<file path="src/rtl/ps2_receiver.sv">
// ps2_receiver: PS/2 frame decoder with an 8-bit byte FIFO and
// gap-paced one-cycle delivery pulses for the keyboard display FSM.
module ps2_receiver #(
  parameter int FIFO_AW     = 3,
  parameter int GAP_CYC     = 4,
  parameter int TIMEOUT_CYC = 20000
) (
  input  logic       clk,
  input  logic       rst,
  input  logic       ps2_clk,
  input  logic       ps2_data,
  output logic [7:0] ps2dis_data,
  output logic       ps2dis_recFlag,
  output logic       overflow,
  output logic       frame_err,
  output logic [7:0] err_cnt
);

  localparam int DEPTH = 1 << FIFO_AW;
  localparam int GW = (GAP_CYC > 1) ? $clog2(GAP_CYC) : 1;
  localparam int TW = $clog2(TIMEOUT_CYC + 1);
  localparam logic [GW-1:0] GAP_LD = GW'(GAP_CYC - 1);
  localparam logic [TW-1:0] TO_MAX = TW'(TIMEOUT_CYC);

  logic              kc1_q, kc1_d;
  logic              kc2_q, kc2_d;
  logic              kch_q, kch_d;
  logic              kd1_q, kd1_d;
  logic              kd2_q, kd2_d;

  logic [3:0]        bit_q, bit_d;
  logic [7:0]        sh_q, sh_d;
  logic              par_q, par_d;
  logic [TW-1:0]     to_q, to_d;

  logic [7:0]        mem_q [DEPTH];
  logic [7:0]        mem_d [DEPTH];
  logic [FIFO_AW:0]  wp_q, wp_d;
  logic [FIFO_AW:0]  rp_q, rp_d;
  logic [GW-1:0]     gap_q, gap_d;

  logic [7:0]        data_q, data_d;
  logic              rec_q, rec_d;
  logic              ovf_q, ovf_d;
  logic              ferr_q, ferr_d;
  logic [7:0]        errc_q, errc_d;

  logic              fall;
  logic              good;
  logic              bad;
  logic              empty;
  logic              full;
  logic              push_ok;
  logic              pop;

  assign fall  = kch_q & ~kc2_q;
  assign empty = (wp_q == rp_q);
  assign full  = (wp_q[FIFO_AW] != rp_q[FIFO_AW]) &&
                 (wp_q[FIFO_AW-1:0] == rp_q[FIFO_AW-1:0]);

  // Frame capture and timeout supervision
  always_comb begin
    kc1_d = ps2_clk;
    kc2_d = kc1_q;
    kch_d = kc2_q;
    kd1_d = ps2_data;
    kd2_d = kd1_q;
    bit_d = bit_q;
    sh_d  = sh_q;
    par_d = par_q;
    to_d  = to_q;
    good  = 1'b0;
    bad   = 1'b0;
    if (fall) begin
      to_d = '0;
      unique case (1'b1)
        (bit_q == 4'd0): begin
          if (!kd2_q) bit_d = 4'd1;
        end
        (bit_q inside {[4'd1:4'd8]}): begin
          sh_d  = {kd2_q, sh_q[7:1]};
          bit_d = bit_q + 4'd1;
        end
        (bit_q == 4'd9): begin
          par_d = kd2_q;
          bit_d = 4'd10;
        end
        default: begin
          bit_d = '0;
          if (kd2_q && (^{sh_q, par_q})) good = 1'b1;
          else bad = 1'b1;
        end
      endcase
    end else if (bit_q != 4'd0) begin
      if (to_q == TO_MAX) begin
        bad   = 1'b1;
        bit_d = '0;
        to_d  = '0;
      end else begin
        to_d = to_q + TW'(1);
      end
    end else begin
      to_d = '0;
    end
  end

  // FIFO, pacing and status; full is judged before any pop
  always_comb begin
    mem_d   = mem_q;
    wp_d    = wp_q;
    rp_d    = rp_q;
    gap_d   = gap_q;
    data_d  = data_q;
    rec_d   = 1'b0;
    push_ok = good & ~full;
    pop     = ~empty & (gap_q == '0);
    ovf_d   = ovf_q | (good & full);
    ferr_d  = bad;
    errc_d  = errc_q;
    if (push_ok) begin
      mem_d[wp_q[FIFO_AW-1:0]] = sh_q;
      wp_d = wp_q + 1'b1;
    end
    if (pop) begin
      data_d = mem_q[rp_q[FIFO_AW-1:0]];
      rec_d  = 1'b1;
      rp_d   = rp_q + 1'b1;
      gap_d  = GAP_LD;
    end else if (gap_q != '0) begin
      gap_d = gap_q - GW'(1);
    end
    if (bad && errc_q != 8'hFF) errc_d = errc_q + 8'd1;
  end

  always_ff @(posedge clk or negedge rst) begin
    if (!rst) begin
      kc1_q  <= 1'b1;
      kc2_q  <= 1'b1;
      kch_q  <= 1'b1;
      kd1_q  <= 1'b1;
      kd2_q  <= 1'b1;
      bit_q  <= '0;
      sh_q   <= '0;
      par_q  <= 1'b0;
      to_q   <= '0;
      for (int i = 0; i < DEPTH; i++) mem_q[i] <= '0;
      wp_q   <= '0;
      rp_q   <= '0;
      gap_q  <= '0;
      data_q <= '0;
      rec_q  <= 1'b0;
      ovf_q  <= 1'b0;
      ferr_q <= 1'b0;
      errc_q <= '0;
    end else begin
      kc1_q  <= kc1_d;
      kc2_q  <= kc2_d;
      kch_q  <= kch_d;
      kd1_q  <= kd1_d;
      kd2_q  <= kd2_d;
      bit_q  <= bit_d;
      sh_q   <= sh_d;
      par_q  <= par_d;
      to_q   <= to_d;
      mem_q  <= mem_d;
      wp_q   <= wp_d;
      rp_q   <= rp_d;
      gap_q  <= gap_d;
      data_q <= data_d;
      rec_q  <= rec_d;
      ovf_q  <= ovf_d;
      ferr_q <= ferr_d;
      errc_q <= errc_d;
    end
  end

  assign ps2dis_data    = data_q;
  assign ps2dis_recFlag = rec_q;
  assign overflow       = ovf_q;
  assign frame_err      = ferr_q;
  assign err_cnt        = errc_q;

endmodule

</file>
<file path="config.mk">
export PLATFORM = ihp-sg13g2
export DESIGN_NAME = ps2_receiver
export DESIGN_NICKNAME = d
export VERILOG_FILES = /design/src/rtl/ps2_receiver.sv
export SDC_FILE = /design/constraint.sdc
export NUM_CORES = 1
export LEC_CHECK = 0
export BUFFER_PORTS_ARGS = -buffer_cell sg13g2_buf_2
export CORE_MARGIN = 24
export CORE_UTILIZATION = 44
export CTS_CLUSTER_SIZE = 6
export DETAILED_ROUTE_END_ITERATION = 6
export REMOVE_ABC_BUFFERS = 1
export SLEW_MARGIN = 20
export SYNTH_ARGS = -nofsm -noshare
export SYNTH_HDL_FRONTEND = slang
export SYNTH_SLANG_ARGS = --single-unit
export TNS_END_PERCENT = 1
</file>
<file path="constraint.sdc">
create_clock -name clk -period 1.6 [get_ports clk]
set_input_delay 0.32 -clock clk [delete_from_list [all_inputs] [get_ports clk]]
set_output_delay 0.32 -clock clk [all_outputs]
set_load 0.05 [all_outputs]
</file>
<file path="ihp-sg13g2_excerpts/config.mk">
# Excerpt of ihp-sg13g2/config.mk
# The design's config.mk overrides what is set with ?=.
export DONT_USE_CELLS += \
sg13g2_lgcp_1 \
sg13g2_sighold \
sg13g2_slgcp_1 \
sg13g2_dfrbp_2
export IO_PLACER_V ?= Metal2
export IO_PLACER_H ?= Metal3
export CORE_MARGIN ?= 17.5
export PLACE_DENSITY ?= 0.65
export MIN_ROUTING_LAYER    ?= Metal2
export MAX_ROUTING_LAYER    ?= Metal5
</file>
<file path="ihp-sg13g2_excerpts/tech.lef">
# Excerpt of ihp-sg13g2/lef/sg13g2_tech.lef
LAYER Metal2
  TYPE ROUTING ;
  DIRECTION VERTICAL ;
  PITCH 0.48 ;
  WIDTH 0.20 ;
END Metal2
LAYER Metal3
  TYPE ROUTING ;
  DIRECTION HORIZONTAL ;
  PITCH 0.42 ;
  WIDTH 0.20 ;
END Metal3
LAYER Metal4
  TYPE ROUTING ;
  DIRECTION VERTICAL ;
  PITCH 0.48 ;
  WIDTH 0.20 ;
END Metal4
LAYER Metal5
  TYPE ROUTING ;
  DIRECTION HORIZONTAL ;
  PITCH 0.42 ;
  WIDTH 0.20 ;
END Metal5
# Excerpt of ihp-sg13g2/lef/sg13g2_stdcell.lef
SITE CoreSite
  CLASS CORE ;
  SIZE 0.48 BY 3.78 ;
END CoreSite
</file>
<file path="ihp-sg13g2_excerpts/setRC.tcl">
# Excerpt of ihp-sg13g2/setRC.tcl
# Resistance in kohm and capacitance in pF, per um of wire. Final timing uses extracted values instead.
set_layer_rc -layer Metal2 -resistance 2.53519E-03 -capacitance 1.69121E-04
set_layer_rc -layer Metal3 -resistance 1.54329E-03 -capacitance 1.82832E-04
set_layer_rc -layer Metal4 -resistance 6.31424E-04 -capacitance 1.66454E-04
set_layer_rc -layer Metal5 -resistance 6.84051E-04 -capacitance 8.57431E-05
set_wire_rc -signal -resistance 2.07259E-03 -capacitance 1.73072E-04
set_wire_rc -clock -resistance 2.48603E-03 -capacitance 1.44812E-04
</file>
<file path="ihp-sg13g2_excerpts/cells.lib">
/* Excerpt of the cell library that the flow read, with its values unchanged. It holds, for a
   selection of cell families, the type with the most total area after synthesis of run 1. Some
   cells of the worst setup path after layout of run 1 are included. Some of that path's arcs have
   their delay table, with only the index points near the path's slews and loads. The other tables
   are samples, cut to their first index points. Other cells, attributes and tables are omitted. */
/* ihp-sg13g2/lib/sg13g2_stdcell_typ_1p20V_25C.lib */
library (sg13g2_stdcell_typ_1p20V_25C) {
  delay_model : table_lookup;
  capacitive_load_unit (1,pf);
  leakage_power_unit : "1pW";
  time_unit : "1ns";
  voltage_unit : "1V";
  nom_temperature : 25;
  nom_voltage : 1.2;
  operating_conditions (sg13g2_stdcell_typ_1p20V_25C) {
    process : 1;
    temperature : 25;
    voltage : 1.2;
  }
  power_lut_template (POWER_7x7ds1) {
    variable_1 : input_transition_time;
    variable_2 : total_output_net_capacitance;
  }
  lu_table_template (TIMING_DELAY_7x7ds1) {
    variable_1 : input_net_transition;
    variable_2 : total_output_net_capacitance;
  }
  power_lut_template (passive_POWER_7x1ds1) {
    variable_1 : input_transition_time;
  }
  cell (sg13g2_and2_2) {
    area : 10.8864;
    pin (X) {
      direction : "output";
      function : "(A*B)";
      timing () {
        related_pin : "A";
        timing_sense : positive_unate;
        timing_type : combinational;
        cell_rise (TIMING_DELAY_7x7ds1) {
          index_1 ("0.0186, 0.0966");
          index_2 ("0.001, 0.0468");
          values ( \
            "0.0820807, 0.159907", \
            "0.118442, 0.19711" \
          );
        }
      }
    }
    pin (A) {
      direction : "input";
      capacitance : 0.00253864;
      rise_capacitance : 0.00254264;
      fall_capacitance : 0.00253463;
    }
    pin (B) {
      direction : "input";
      capacitance : 0.00255322;
      rise_capacitance : 0.00261141;
      fall_capacitance : 0.00249503;
    }
  }
  cell (sg13g2_buf_8) {
    area : 23.5872;
    cell_leakage_power : 692.69;
    pin (X) {
      direction : "output";
      function : "A";
    }
    pin (A) {
      direction : "input";
      capacitance : 0.00856578;
      rise_capacitance : 0.00870885;
      fall_capacitance : 0.00842272;
    }
  }
  cell (sg13g2_dfrbpq_1) {
    area : 48.9888;
    cell_leakage_power : 510.516;
    pin (Q) {
      direction : "output";
      function : "IQ";
    }
    pin (CLK) {
      direction : "input";
      capacitance : 0.00276968;
      rise_capacitance : 0.00296935;
      fall_capacitance : 0.00253673;
      internal_power () {
        rise_power (passive_POWER_7x1ds1) {
          index_1 ("0.0186, 0.0966, 0.174");
          values ( \
            "0.0110468, 0.0106605, 0.0106869" \
          );
        }
      }
    }
    pin (D) {
      direction : "input";
      capacitance : 0.00141962;
      rise_capacitance : 0.00140953;
      fall_capacitance : 0.00142972;
    }
    pin (RESET_B) {
      direction : "input";
      capacitance : 0.00508666;
      rise_capacitance : 0.00509659;
      fall_capacitance : 0.00507838;
    }
    ff (IQ,IQN) {
      clear : "RESET_B'";
      clocked_on : "CLK";
      next_state : "D";
    }
  }
  cell (sg13g2_mux2_1) {
    area : 18.144;
    cell_leakage_power : 246.339;
    pin (X) {
      direction : "output";
      function : "(!S*A0)+(S*A1)";
      internal_power () {
        related_pin : "S";
        rise_power (POWER_7x7ds1) {
          index_1 ("0.0186, 0.0966, 0.174");
          index_2 ("0.001, 0.0234");
          values ( \
            "0.00907677, 0.00945737", \
            "0.00898543, 0.00934673", \
            "0.00895423, 0.00924473" \
          );
        }
      }
    }
    pin (A0) {
      direction : "input";
      capacitance : 0.00278055;
      rise_capacitance : 0.00282301;
      fall_capacitance : 0.00273808;
    }
    pin (A1) {
      direction : "input";
      capacitance : 0.00288461;
      rise_capacitance : 0.0029269;
      fall_capacitance : 0.00284232;
    }
    pin (S) {
      direction : "input";
      capacitance : 0.00505031;
      rise_capacitance : 0.00509659;
      fall_capacitance : 0.00500403;
    }
  }
  cell (sg13g2_mux2_2) {
    area : 19.9584;
    pin (X) {
      direction : "output";
      function : "(!S*A0)+(S*A1)";
      timing () {
        related_pin : "A0";
        timing_sense : positive_unate;
        timing_type : combinational;
        cell_rise (TIMING_DELAY_7x7ds1) {
          index_1 ("0.0186, 0.0966");
          index_2 ("0.001, 0.0468");
          values ( \
            "0.0900114, 0.167762", \
            "0.127689, 0.205887" \
          );
        }
      }
    }
    pin (A0) {
      direction : "input";
      capacitance : 0.00277208;
      rise_capacitance : 0.00281155;
      fall_capacitance : 0.0027326;
    }
    pin (A1) {
      direction : "input";
      capacitance : 0.00287527;
      rise_capacitance : 0.00291488;
      fall_capacitance : 0.00283566;
    }
    pin (S) {
      direction : "input";
      capacitance : 0.00504218;
      rise_capacitance : 0.0050886;
      fall_capacitance : 0.00499575;
    }
  }
  cell (sg13g2_nor2_1) {
    area : 7.2576;
    cell_leakage_power : 82.9235;
    pin (Y) {
      direction : "output";
      function : "!(A+B)";
    }
    pin (A) {
      direction : "input";
      capacitance : 0.00304068;
      rise_capacitance : 0.00301218;
      fall_capacitance : 0.00306918;
    }
    pin (B) {
      direction : "input";
      capacitance : 0.00291906;
      rise_capacitance : 0.00299277;
      fall_capacitance : 0.00284534;
    }
  }
  cell (sg13g2_nor4_2) {
    area : 21.7728;
    pin (Y) {
      direction : "output";
      function : "!(A+B+C+D)";
      timing () {
        related_pin : "C";
        timing_sense : negative_unate;
        timing_type : combinational;
        cell_rise (TIMING_DELAY_7x7ds1) {
          index_1 ("0.0186, 0.0966");
          index_2 ("0.001, 0.0468, 0.078");
          values ( \
            "0.0914896, 0.366506, 0.550948", \
            "0.115165, 0.392629, 0.577629" \
          );
        }
      }
    }
    pin (A) {
      direction : "input";
      capacitance : 0.00575888;
      rise_capacitance : 0.00569235;
      fall_capacitance : 0.0058254;
    }
    pin (B) {
      direction : "input";
      capacitance : 0.00571716;
      rise_capacitance : 0.00569981;
      fall_capacitance : 0.0057345;
    }
    pin (C) {
      direction : "input";
      capacitance : 0.00567206;
      rise_capacitance : 0.00570015;
      fall_capacitance : 0.00564397;
    }
    pin (D) {
      direction : "input";
      capacitance : 0.00553397;
      rise_capacitance : 0.00571868;
      fall_capacitance : 0.00534926;
    }
  }
  cell (sg13g2_or2_1) {
    area : 9.072;
    pin (X) {
      direction : "output";
      function : "(A+B)";
      timing () {
        related_pin : "B";
        timing_sense : positive_unate;
        timing_type : combinational;
        cell_fall (TIMING_DELAY_7x7ds1) {
          index_1 ("0.0186, 0.0966");
          index_2 ("0.001, 0.0234");
          values ( \
            "0.0860163, 0.150795", \
            "0.117977, 0.183621" \
          );
        }
      }
    }
    pin (A) {
      direction : "input";
      capacitance : 0.00246875;
      rise_capacitance : 0.0024593;
      fall_capacitance : 0.00247819;
    }
    pin (B) {
      direction : "input";
      capacitance : 0.00229712;
      rise_capacitance : 0.00234896;
      fall_capacitance : 0.00224527;
    }
  }
  cell (sg13g2_xnor2_1) {
    area : 14.5152;
    cell_leakage_power : 194.767;
    pin (Y) {
      direction : "output";
      function : "!(A^B)";
    }
    pin (A) {
      direction : "input";
      capacitance : 0.00562179;
      rise_capacitance : 0.00565498;
      fall_capacitance : 0.0055886;
    }
    pin (B) {
      direction : "input";
      capacitance : 0.00508831;
      rise_capacitance : 0.00510961;
      fall_capacitance : 0.00506701;
    }
  }
}
</file>
# == Word-level counts from Yosys, hierarchy flattened ==
# Cells that the tools add are included.
# W data, S select, Z words.
# word_totals
ff_bits,126
output_inout_bits,19
word_cells,95
# op_classes
addsub,6
magnitude_cmp,5
n_eq_ne,7
mux,25
bitwise_logic,10
reduce_logical,17
# ops
operator,n
$bwmux W64,1
$mux W15,3
$bmux W8 S3,1
$demux W8 S3,1
$mux W8,3
$mux W4,4
$add A15 B1 Y15 const B,1
$eq A15 B15 Y1 const B,1
$add A4 B1 Y4 const B,3
$pmux W4 S3,1
$mux W1,9
$reduce_xor A9 Y1,1
$add A8 B1 Y8 const B,1
$ge A4 B4 Y1 const B,2
$ne A8 B8 Y1 const B,1
$not A3 Y4,2
$reduce_bool A2 Y1,4
$logic_and A1 B1 Y1,5
$and A1 B1 Y1,4
$eq A4 B4 Y1,1
$eq A4 B4 Y1 const B,1
$ge A4 B1 Y1 const B,1
$le A4 B4 Y1 const B,1
$logic_not A4 Y1,1
13 further kinds,17

# == Logic depth before layout (Yosys ltp) ==
# Gate-level depths: netlist of run 1.
# logic_depth
depth_word,7
ltp_mapped,10
ltp_nobuf,7

# == Least setup slack after synthesis of run 1 ==
# OpenSTA, ideal clock, no wires.
# synth_timing
kind,register to register
from,register sh_q[0]
to,register mem_q[33] (netlist name)
t_arrival_ps,1331
required_time_ps,1478
path_slack_ps,146
path_stages_with_launch,11
n_path_buf,3
period_less_slack_ps,1454
path_cell_list,dfrbpq_1 buf_16 xnor2_1 xnor2_1 xnor2_1 mux2_2 buf_8 and3_2 and2_2 buf_8 mux2_1
# synth_between
elab_chain_cells,6
# synth_lines
item,line,rtl
start: declaration,32,"logic [7:0] sh_q, sh_d;"
start signal: assignment,143,sh_q <= '0;
start signal: assignment,162,sh_q <= sh_d;
$reduce_xor A9 Y1,90,"if (kd2_q && (^{sh_q, par_q})) good = 1'b1;"
$logic_and A1 B1 Y1,90,
$mux W1,90,
$mux W1,76,unique case (1'b1)
$mux W1,74,if (fall) begin
$and A1 B1 Y1,115,push_ok = good & ~full;
end signal: assignment,165,mem_q <= mem_d;
end: declaration,36,logic [7:0] mem_q [DEPTH];
# No other way between the ends.
# A chain may end at the register's enable or synchronous reset.

# == Worst setup path after layout of run 1 ==
# layout_timing
from,register bit_q[2]
to,register mem_q[34] (netlist name)
# layout_between
elab_chain_cells,6
word_cells_on_any_way,9
# layout_lines
item,line,rtl
start: declaration,31,"logic [3:0] bit_q, bit_d;"
start signal: assignment,161,bit_q <= bit_d;
$ge A4 B1 Y1 or $le A4 B4 Y1 (tied branches),80,(bit_q inside {[4'd1:4'd8]}): begin
$logic_and A1 B1 Y1,80,
$reduce_or A3 Y1 (no source line) *,--,
$mux W1 *,76,
$mux W1 *,74,
$and A1 B1 Y1 *,115,
# Every way passes the cells marked *; elsewhere a longest branch is shown, timed or not.

# == Use of the excerpt's cells after synthesis of run 1 ==
# synth_cell_usage
lib_cell,n,total_area_um2
dfrbpq_1,126,6172.6
mux2_1,73,1324.5
xnor2_1,30,435.5
nor2_1,29,210.5
buf_8,8,188.7
nor4_2,2,43.5
and2_2,2,21.8
mux2_2,1,20.0
or2_1,2,18.1
types not in the excerpt (29),176,2211.7
all cells,449,10646.9

# == Cell delays on the worst setup path of the routed design of run 1 ==
# Extracted parasitics: loads include the wires, and delays are computed at the effective capacitance, not at the whole load.
# layout_path_start
kind,register to register
launch_clk_at_ns,0.3523
# layout_arcs
lib_cell,pins,edge_in_out,input_wire_delay_ns,input_slew_ns,output_load_pF,arc_delay_ns
dfrbpq_1,CLK to Q,rise to rise,0.0000,0.0222,0.0319,0.2466
o21ai_1,A2 to Y,rise to fall,0.0007,0.1349,0.0106,0.1179
or2_1,B to X,fall to fall,0.0000,0.0872,0.0208,0.1719
nor4_2,C to Y,fall to rise,0.0001,0.0818,0.0034,0.1254
mux2_2,A0 to X,rise to rise,0.0000,0.0966,0.0386,0.1915
and3_2,C to X,rise to rise,0.0006,0.0966,0.0176,0.1871
and2_2,A to X,rise to rise,0.0003,0.0616,0.0338,0.1580
buf_8,A to X,rise to rise,0.0001,0.0843,0.0392,0.1028
mux2_1,S to X,rise to fall,0.0004,0.0344,0.0061,0.1604
# layout_capture
t_arrival_ns,1.8162
required_time_ns,1.8487
path_slack_ns,0.0325

==> impl_metrics.py, run 1 <==
metrics = {
    "clocking": {
        "clock_latency_ps": 370,
        "clockRootBuffer": "buf_8",
        "cts_hold_buf": 0,
        "cts_made_buffers": 49,
        "cts_tree": "built",
        "clock_path_buffers": 3,
        "h-tree-depth": 5,
        "clkSinkCount": 126,
        "clk_pin_slew_ps": 20,
    },
    "synth": {
        "yosysTopAreaCell": "dfrbpq_1",
        "synth_seq_cells": 126,
        "synth.distinct_cells": 38,
        "ys.flop_type": "dfrbpq_1",
        "yosysWarnings": 1,
        "synth_area_per_cell_um2": 23.7,
        "ys_seq_area_share_pct": 58.0,
        "synth_area_um2": 10600,
        "yosysTopAreaCellShare_pct": 58.0,
        "syn_inst": 449,
        "netlist_top_cells_area": "dfrbpq_1 58%, mux2_1 12%, mux4_1 5.7%, xnor2_1 4.1%, nor2_1 2.0%",
    },
    "worst_setup_path": {
        "path_class": "flip-flop to flip-flop",
        "endpoint_kind": "flip-flop",
        "worst_r2r_endpoint": "mem_q[34]",
        "r2r-start": "bit_q[2]",
        "crit_arrival_ps": 1820,
        "startpoint_type": "flip-flop",
        "critical_path.top_delay_family": "simple AND/OR/NAND/NOR gates",
        "cp_max_fo": 7,
        "critPathSlowestCell": "dfrbpq_1",
        "path_cells": "o21ai_1 > or2_1 > nor4_2 > mux2_2 > and3_2 > and2_2 > buf_8 > mux2_1",
        "reg2reg_slack_ps": 30,
        "rr_worst_depth": 8,
        "slowest_delay_ps": 250,
        "path_buf_inv": 1,
        "worstPathRequired_ps": 1850,
    },
    "sta": {
        "drv_fanout": 1,
        "rsz0062_at_grt": "yes",
        "period_share_pct": 98.0,
        "hold_ws_ps": 69.9,
        "finalSetupViolCount": 0,
        "relSlewSlack_pct": 86.4,
        "clock_skew_ps": 24.0,
        "slew_violations": 0,
        "fin_crit_ps": 1570,
        "hold_viol": 0,
        "tightest_slew_ps": 342,
        "fmax_mhz": 638,
    },
    "layout": {
        "areaGrowthSynthToFinish_pct": 17.2,
        "multiInputGateArea_um2": 3930,
        "num-nets-final": 560,
        "layout-drive-gt1-share_pct": 18.5,
        "fill_cells": 1194,
        "final_util_pct": 53.1,
        "antenna_cells": 0,
        "register_area_um2": 6180,
    },
    "floorplan": {
        "coreArea_um2": 23500,
        "die_w_um": 204,
        "ioPinCount": 23,
        "die_h_um": 204,
        "core.rowCount": 40,
        "tapCellCount": 0,
        "initial_core_util_pct": 45.3,
        "dieArea_um2": 41400,
    },
    "job": {
        "maxCapViolations": 0,
    },
    "power_and_ir_drop": {
        "p_int_uw": 8630,
        "power.leakage_uw": 0.792,
        "combPwrFrac_pct": 17.9,
        "worst_ir_drop_vdd_mv": 17.2,
        "swShare_pct": 21.6,
        "pwr-share-seq_pct": 44.7,
        "clockPowerShare_pct": 37.4,
        "p_switching_uw": 2380,
        "power_density_nw_per_um2": 882,
    },
    "global_route": {
        "antenna_found_initial": 0,
        "grt_max_degree": 17,
        "grt_first_pass_wirelength_um": 26200,
        "grt_use_total_pct": 5.43,
        "grt_overflow": 0,
        "first_global_vias": 3970,
    },
    "hold_path": {
        "whs_path_depth": 2,
        "holdCritStartpoint": "ps2_data",
        "hold_class": "primary input to flip-flop",
        "hold-path-endpoint": "kd1_q",
    },
    "place": {
        "portBuffers": 22,
        "place.gp.congestion": 0.480,
        "dp_hpwl_um": 11500,
    },
    "status": {
        "status": "complete, but fails checks",
        "violations": "fanout limit",
    },
    "drt": {
        "drt-total-wl_um": 16300,
        "drc": 0,
        "post_drt_wl_per_cell_um": 29.3,
        "first_pass_iters": 4,
        "via_count": 3611,
        "ant_nets": 0,
        "drt_iter0_markers": 140,
        "viasPerCell": 6.49,
    },
}
cells by family (layout without fill, tap and decap cells):
| group | count (synthesis) | count (layout) | share of synthesized area, % |
|---|---|---|---|
| buffers and inverters | 48 | 155 | 5.18 |
| flip-flops | 126 | 126 | 58.0 |
| multiplexers | 90 | 90 | 18.4 |
| XOR/XNOR | 40 | 40 | 5.45 |
| AO/OA/AOI/OAI | 34 | 34 | 3.19 |
| AND/OR/NAND/NOR | 111 | 111 | 9.85 |
synthesized netlist by cell type (2+ instances only):
library cell and count:
nor2b_1 12, a21o_1 5, nand2_2 2, buf_8 8
and2_2 2, nor2_1 29, and3_1 3, or3_1 2
a21oi_1 20, inv_1 10, nand2b_1 5, nand3_1 11
and3_2 3, o21ai_1 6, buf_4 5, nor4_1 2
nand2_1 15, xor2_1 10, and2_1 2, buf_2 7
nor4_2 2, or2_1 2, buf_1 16, mux4_1 16
nor3_1 4, dfrbpq_1 126, a221oi_1 2, nand4_1 7
mux2_1 73, nor3_2 3, and4_1 3, xnor2_1 30
state kept, by name, indices dropped and copies added, names as in the netlist, 2 cells and up:
signal	count
err_cnt	8
mem_q	64
gap_q	2
rp_q	4
sh_q	8
ps2dis_data	8
wp_q	4
bit_q	4
to_q	15
worst max-delay path by stage:
stage,startpoint,end,cells past startpoint
3_5_place_dp,bit_q[1],mem_q[34],7
2_1_floorplan,rp_q[0],rp_q[3],6
4_1_cts,to_q[9],err_cnt[4],8
5_1_grt,to_q[9],err_cnt[3],8
6_report,bit_q[2],mem_q[34],8
3_3_place_gp,bit_q[1],mem_q[33],7
metrics by stage:
| step | TNS, ps | instances | worst slack (ps) | power, uW | cell area [um2] |
|---|---|---|---|---|---|
| 2_1_floorplan | -22370 | 412 | -495 | 6310 | 10200 |
| 3_3_place_gp | 0 | 497 | 73.0 | 6860 | 10800 |
| 3_5_place_dp | 0 | 497 | 24.9 | 6900 | 10800 |
| 4_1_cts | 0 | 548 | 13.3 | 11000 | 12400 |
| 5_1_grt | -634 | 556 | -68.0 | 11400 | 12500 |
| 6_report | 0 | 556 | 32.5 | 11000 | 12500 |
final cells by class:
class                           instances  area share, %
Sequential cell                       126           49.5
Multi-Input combinational cell        275           31.5
Clock buffer                           49           12.1
Timing Repair Buffer                   93           6.35
Inverter                               11          0.523
Clock inverter                          2         0.0872
metal layers:
metal   routed length, um  up-vias  GRT usage, %  part of all wire (%)
Metal1                  -     1894             -                     -
Metal2               8740     1690          12.9                    54
Metal3               7400       27          9.18                    45
Metal4                130        0             0                  0.80
Metal5                  0        -             0                     0
power by group through the flow:
stage	clock network [uW]	logic [uW]	registers, uW
after floorplan	0	1030	5280
after global placement	0	1930	4940
after detailed placement	0	1950	4950
after CTS	4150	1970	4920
after global routing	4330	2130	4950
final	4120	1970	4920
layout by cell type, fill, tap and decap left out, drive strengths merged, types with 3 or more instances in the layout:
| cell type | count |
|---|---|
| a21o | 5 |
| a21oi | 20 |
| and2 | 4 |
| and3 | 6 |
| and4 | 3 |
| buf | 142 |
| dfrbpq | 126 |
| inv | 13 |
| mux2 | 74 |
| mux4 | 16 |
| nand2 | 17 |
| nand2b | 5 |
| nand3 | 11 |
| nand4 | 7 |
| nor2 | 30 |
| nor2b | 12 |
| nor3 | 7 |
| nor4 | 4 |
| o21ai | 6 |
| xnor2 | 30 |
| xor2 | 10 |
what timing repair did:
item | 4_1_cts | 5_1_grt
setup endpoints to repair | 0 | 54
resized for setup | 0 | 12
setup buffers | 0 | 8
Power figures use the tool's default switching activity.
==> run 2: changes to the inputs <==
--- a/config.mk
+++ b/config.mk
@@ -6,10 +6,12 @@
 export NUM_CORES = 1
 export LEC_CHECK = 0
 export BUFFER_PORTS_ARGS = -buffer_cell sg13g2_buf_2
-export CORE_MARGIN = 24
-export CORE_UTILIZATION = 44
+export CORE_MARGIN = 18
+export CORE_UTILIZATION = 60
 export CTS_CLUSTER_SIZE = 6
 export DETAILED_ROUTE_END_ITERATION = 6
+export PLACE_DENSITY = 0.81
+export RECOVER_POWER = 50
 export REMOVE_ABC_BUFFERS = 1
 export SLEW_MARGIN = 20
 export SYNTH_ARGS = -nofsm -noshare
==> run 2 against run 1 <==
The run still ends with fanout limit unresolved; largest cell class unchanged; die area fell by 31%; wire length rose by 0.16%; register-to-register slack barely moved; global-route usage rose by 2.5 points; first-iteration DRC count rose by 51%; critical endpoint is now mem_q[35]; combinational power barely moved.
==> impl_metrics.py, run 2 (synthesis gave the netlist of run 1 again) <==
metrics = {
    "status": {
        "status": "complete, but fails checks",
        "violations": "fanout limit",
    },
    "sta": {
        "rsz0062_at_grt": "yes",
        "drv_fanout": 1,
        "fmax_mhz": 637,
        "clock_skew_ps": 7.97,
        "finalSetupViolCount": 0,
        "tightest_slew_ps": 366,
        "relSlewSlack_pct": 85.4,
        "period_share_pct": 98.1,
        "fin_tns_setup_ps": 0,
        "fin_crit_ps": 1570,
        "slew_violations": 0,
        "hold_viol": 0,
    },
    "global_route": {
        "grt_overflow": 0,
        "grt_first_pass_wirelength_um": 26000,
        "first_global_vias": 3872,
        "use_metal2_pct": 20.5,
        "grt_busiest_layer": "Metal2",
        "antenna_found_initial": 0,
        "grtUsagemetal3_pct": 12.2,
        "grt_max_degree": 17,
        "metal4_usage_pct": 0.0319,
        "grt_use_total_pct": 7.94,
    },
    "floorplan": {
        "die_w_um": 169,
        "dieArea_um2": 28600,
        "coreArea_um2": 17600,
        "ioPinCount": 23,
        "core.rowCount": 35,
        "tapCellCount": 0,
        "initial_core_util_pct": 60.5,
        "die_h_um": 169,
    },
    "power_and_ir_drop": {
        "worst_ir_drop_vdd_mv": 9.07,
        "power_density_nw_per_um2": 784,
        "power.leakage_uw": 0.444,
    },
    "layout": {
        "layout-drive-gt1-share_pct": 17.8,
        "stdcell_area_um2": 11800,
        "fill_cells": 759,
        "areaGrowthSynthToFinish_pct": 10.9,
        "largest-register": "mem_q",
        "reg_top3": "mem_q: 64 flops, to_q: 15 flops",
        "fin_cells": 555,
        "largest_register_ffs": 64,
        "antenna_cells": 0,
        "num-nets-final": 559,
        "layout_commonest_cell": "dfrbpq_1",
        "layout_common_cells": "126 x dfrbpq_1, 73 x mux2_1, 56 x buf_1",
    },
    "drt": {
        "wl_metal4_um": 280,
        "wirelength_metal2_um": 8980,
        "drc": 0,
        "drt_iter0_markers": 211,
        "first_pass_iters": 5,
        "wl_metal3_um": 7030,
        "drt-total-wl_um": 16300,
        "viasPerCell": 6.60,
        "ant_nets": 0,
        "via_count": 3664,
        "post_drt_wl_per_cell_um": 29.4,
    },
    "clocking": {
        "cts_made_buffers": 49,
        "h-tree-depth": 5,
        "clkSinkCount": 126,
        "cts_tree": "built",
        "clock_path_buffers": 3,
        "clockRootBuffer": "buf_4",
        "clock_latency_ps": 420,
        "clk_pin_slew_ps": 40,
    },
    "place": {
        "portBuffers": 22,
        "place_area_um2": 10800,
        "place_inst": 494,
        "dp_hpwl_um": 11400,
        "place.gp.congestion": 0.501,
    },
    "worst_setup_path": {
        "path_class": "flip-flop to flip-flop",
        "endpoint_kind": "flip-flop",
        "worstPathRequired_ps": 1900,
        "cp_max_fo": 8,
        "startpoint_type": "flip-flop",
        "crit_arrival_ps": 1870,
        "reg2reg_slack_ps": 30,
    },
    "hold_path": {
        "hold_class": "flip-flop to flip-flop",
    },
    "job": {
        "maxCapViolations": 0,
    },
}
run 2: layer usage:
layer	share of wire [%]	up-vias
Metal1	-	1906
Metal5	0.086	-
Metal3	43	60
Metal4	1.7	2
Metal2	55	1696
run 2: layout make-up:
class / instances / area [um2] / share of cell area (%)
clock inverter: 2 / 10.9 / 0.0922
timing repair buffer: 92 / 775 / 6.56
sequential: 126 / 6170 / 52.3
clock buffer: 49 / 856 / 7.25
inverter: 11 / 65.3 / 0.553
multi-input combinational: 275 / 3930 / 33.3
run 2: path summary, 6_finish.rpt:
check                           cells past startpoint     start         to
worst max-delay path                                7  bit_q[2]  mem_q[35]
worst min-delay path                                0     kd1_q      kd2_q
worst max register to register                      7  bit_q[2]  mem_q[35]
worst min register to register                      0     kd1_q      kd2_q
max in group asynchronous                           3       rst    sh_q[5]
min in group asynchronous                           1       rst   bit_q[0]
run 2: what timing repair did:
item	in CTS	in global routing
hold buffers	2	0
resized for setup	1	7
setup buffers	2	7
hold endpoints to repair	2	0
setup endpoints to repair	9	45
pin swaps	1	5
run 2: critical path, stage by stage (launching register included):
cell	delay (ps)
dfrbpq_1	240
o21ai_1	140
or2_1	170
nor4_2	130
mux2_2	190
and3_2	180
and2_2	210
mux2_1	190
run 2: where the power goes:
| group | internal [uW] | switching (uW) | total, uW |
|---|---|---|---|
| Combinational | 920 | 1050 | 1970 |
| Clock | 1490 | 899 | 2380 |
| Sequential | 4720 | 176 | 4900 |
| Total | 7130 | 2130 | 9260 |
run 2: stage by stage:
stage                     power, uW  util [%]  setup WS, ps  hold WS (ps)
final                          9260      67.1          31.1           191
after global placement         6840      61.5          47.6           184
after detailed placement       6900      61.5         -3.70           186
after global routing           9610      67.1         -48.3           197
after floorplan                6310         -          -495           184
after CTS                      9280      66.7          7.32           135
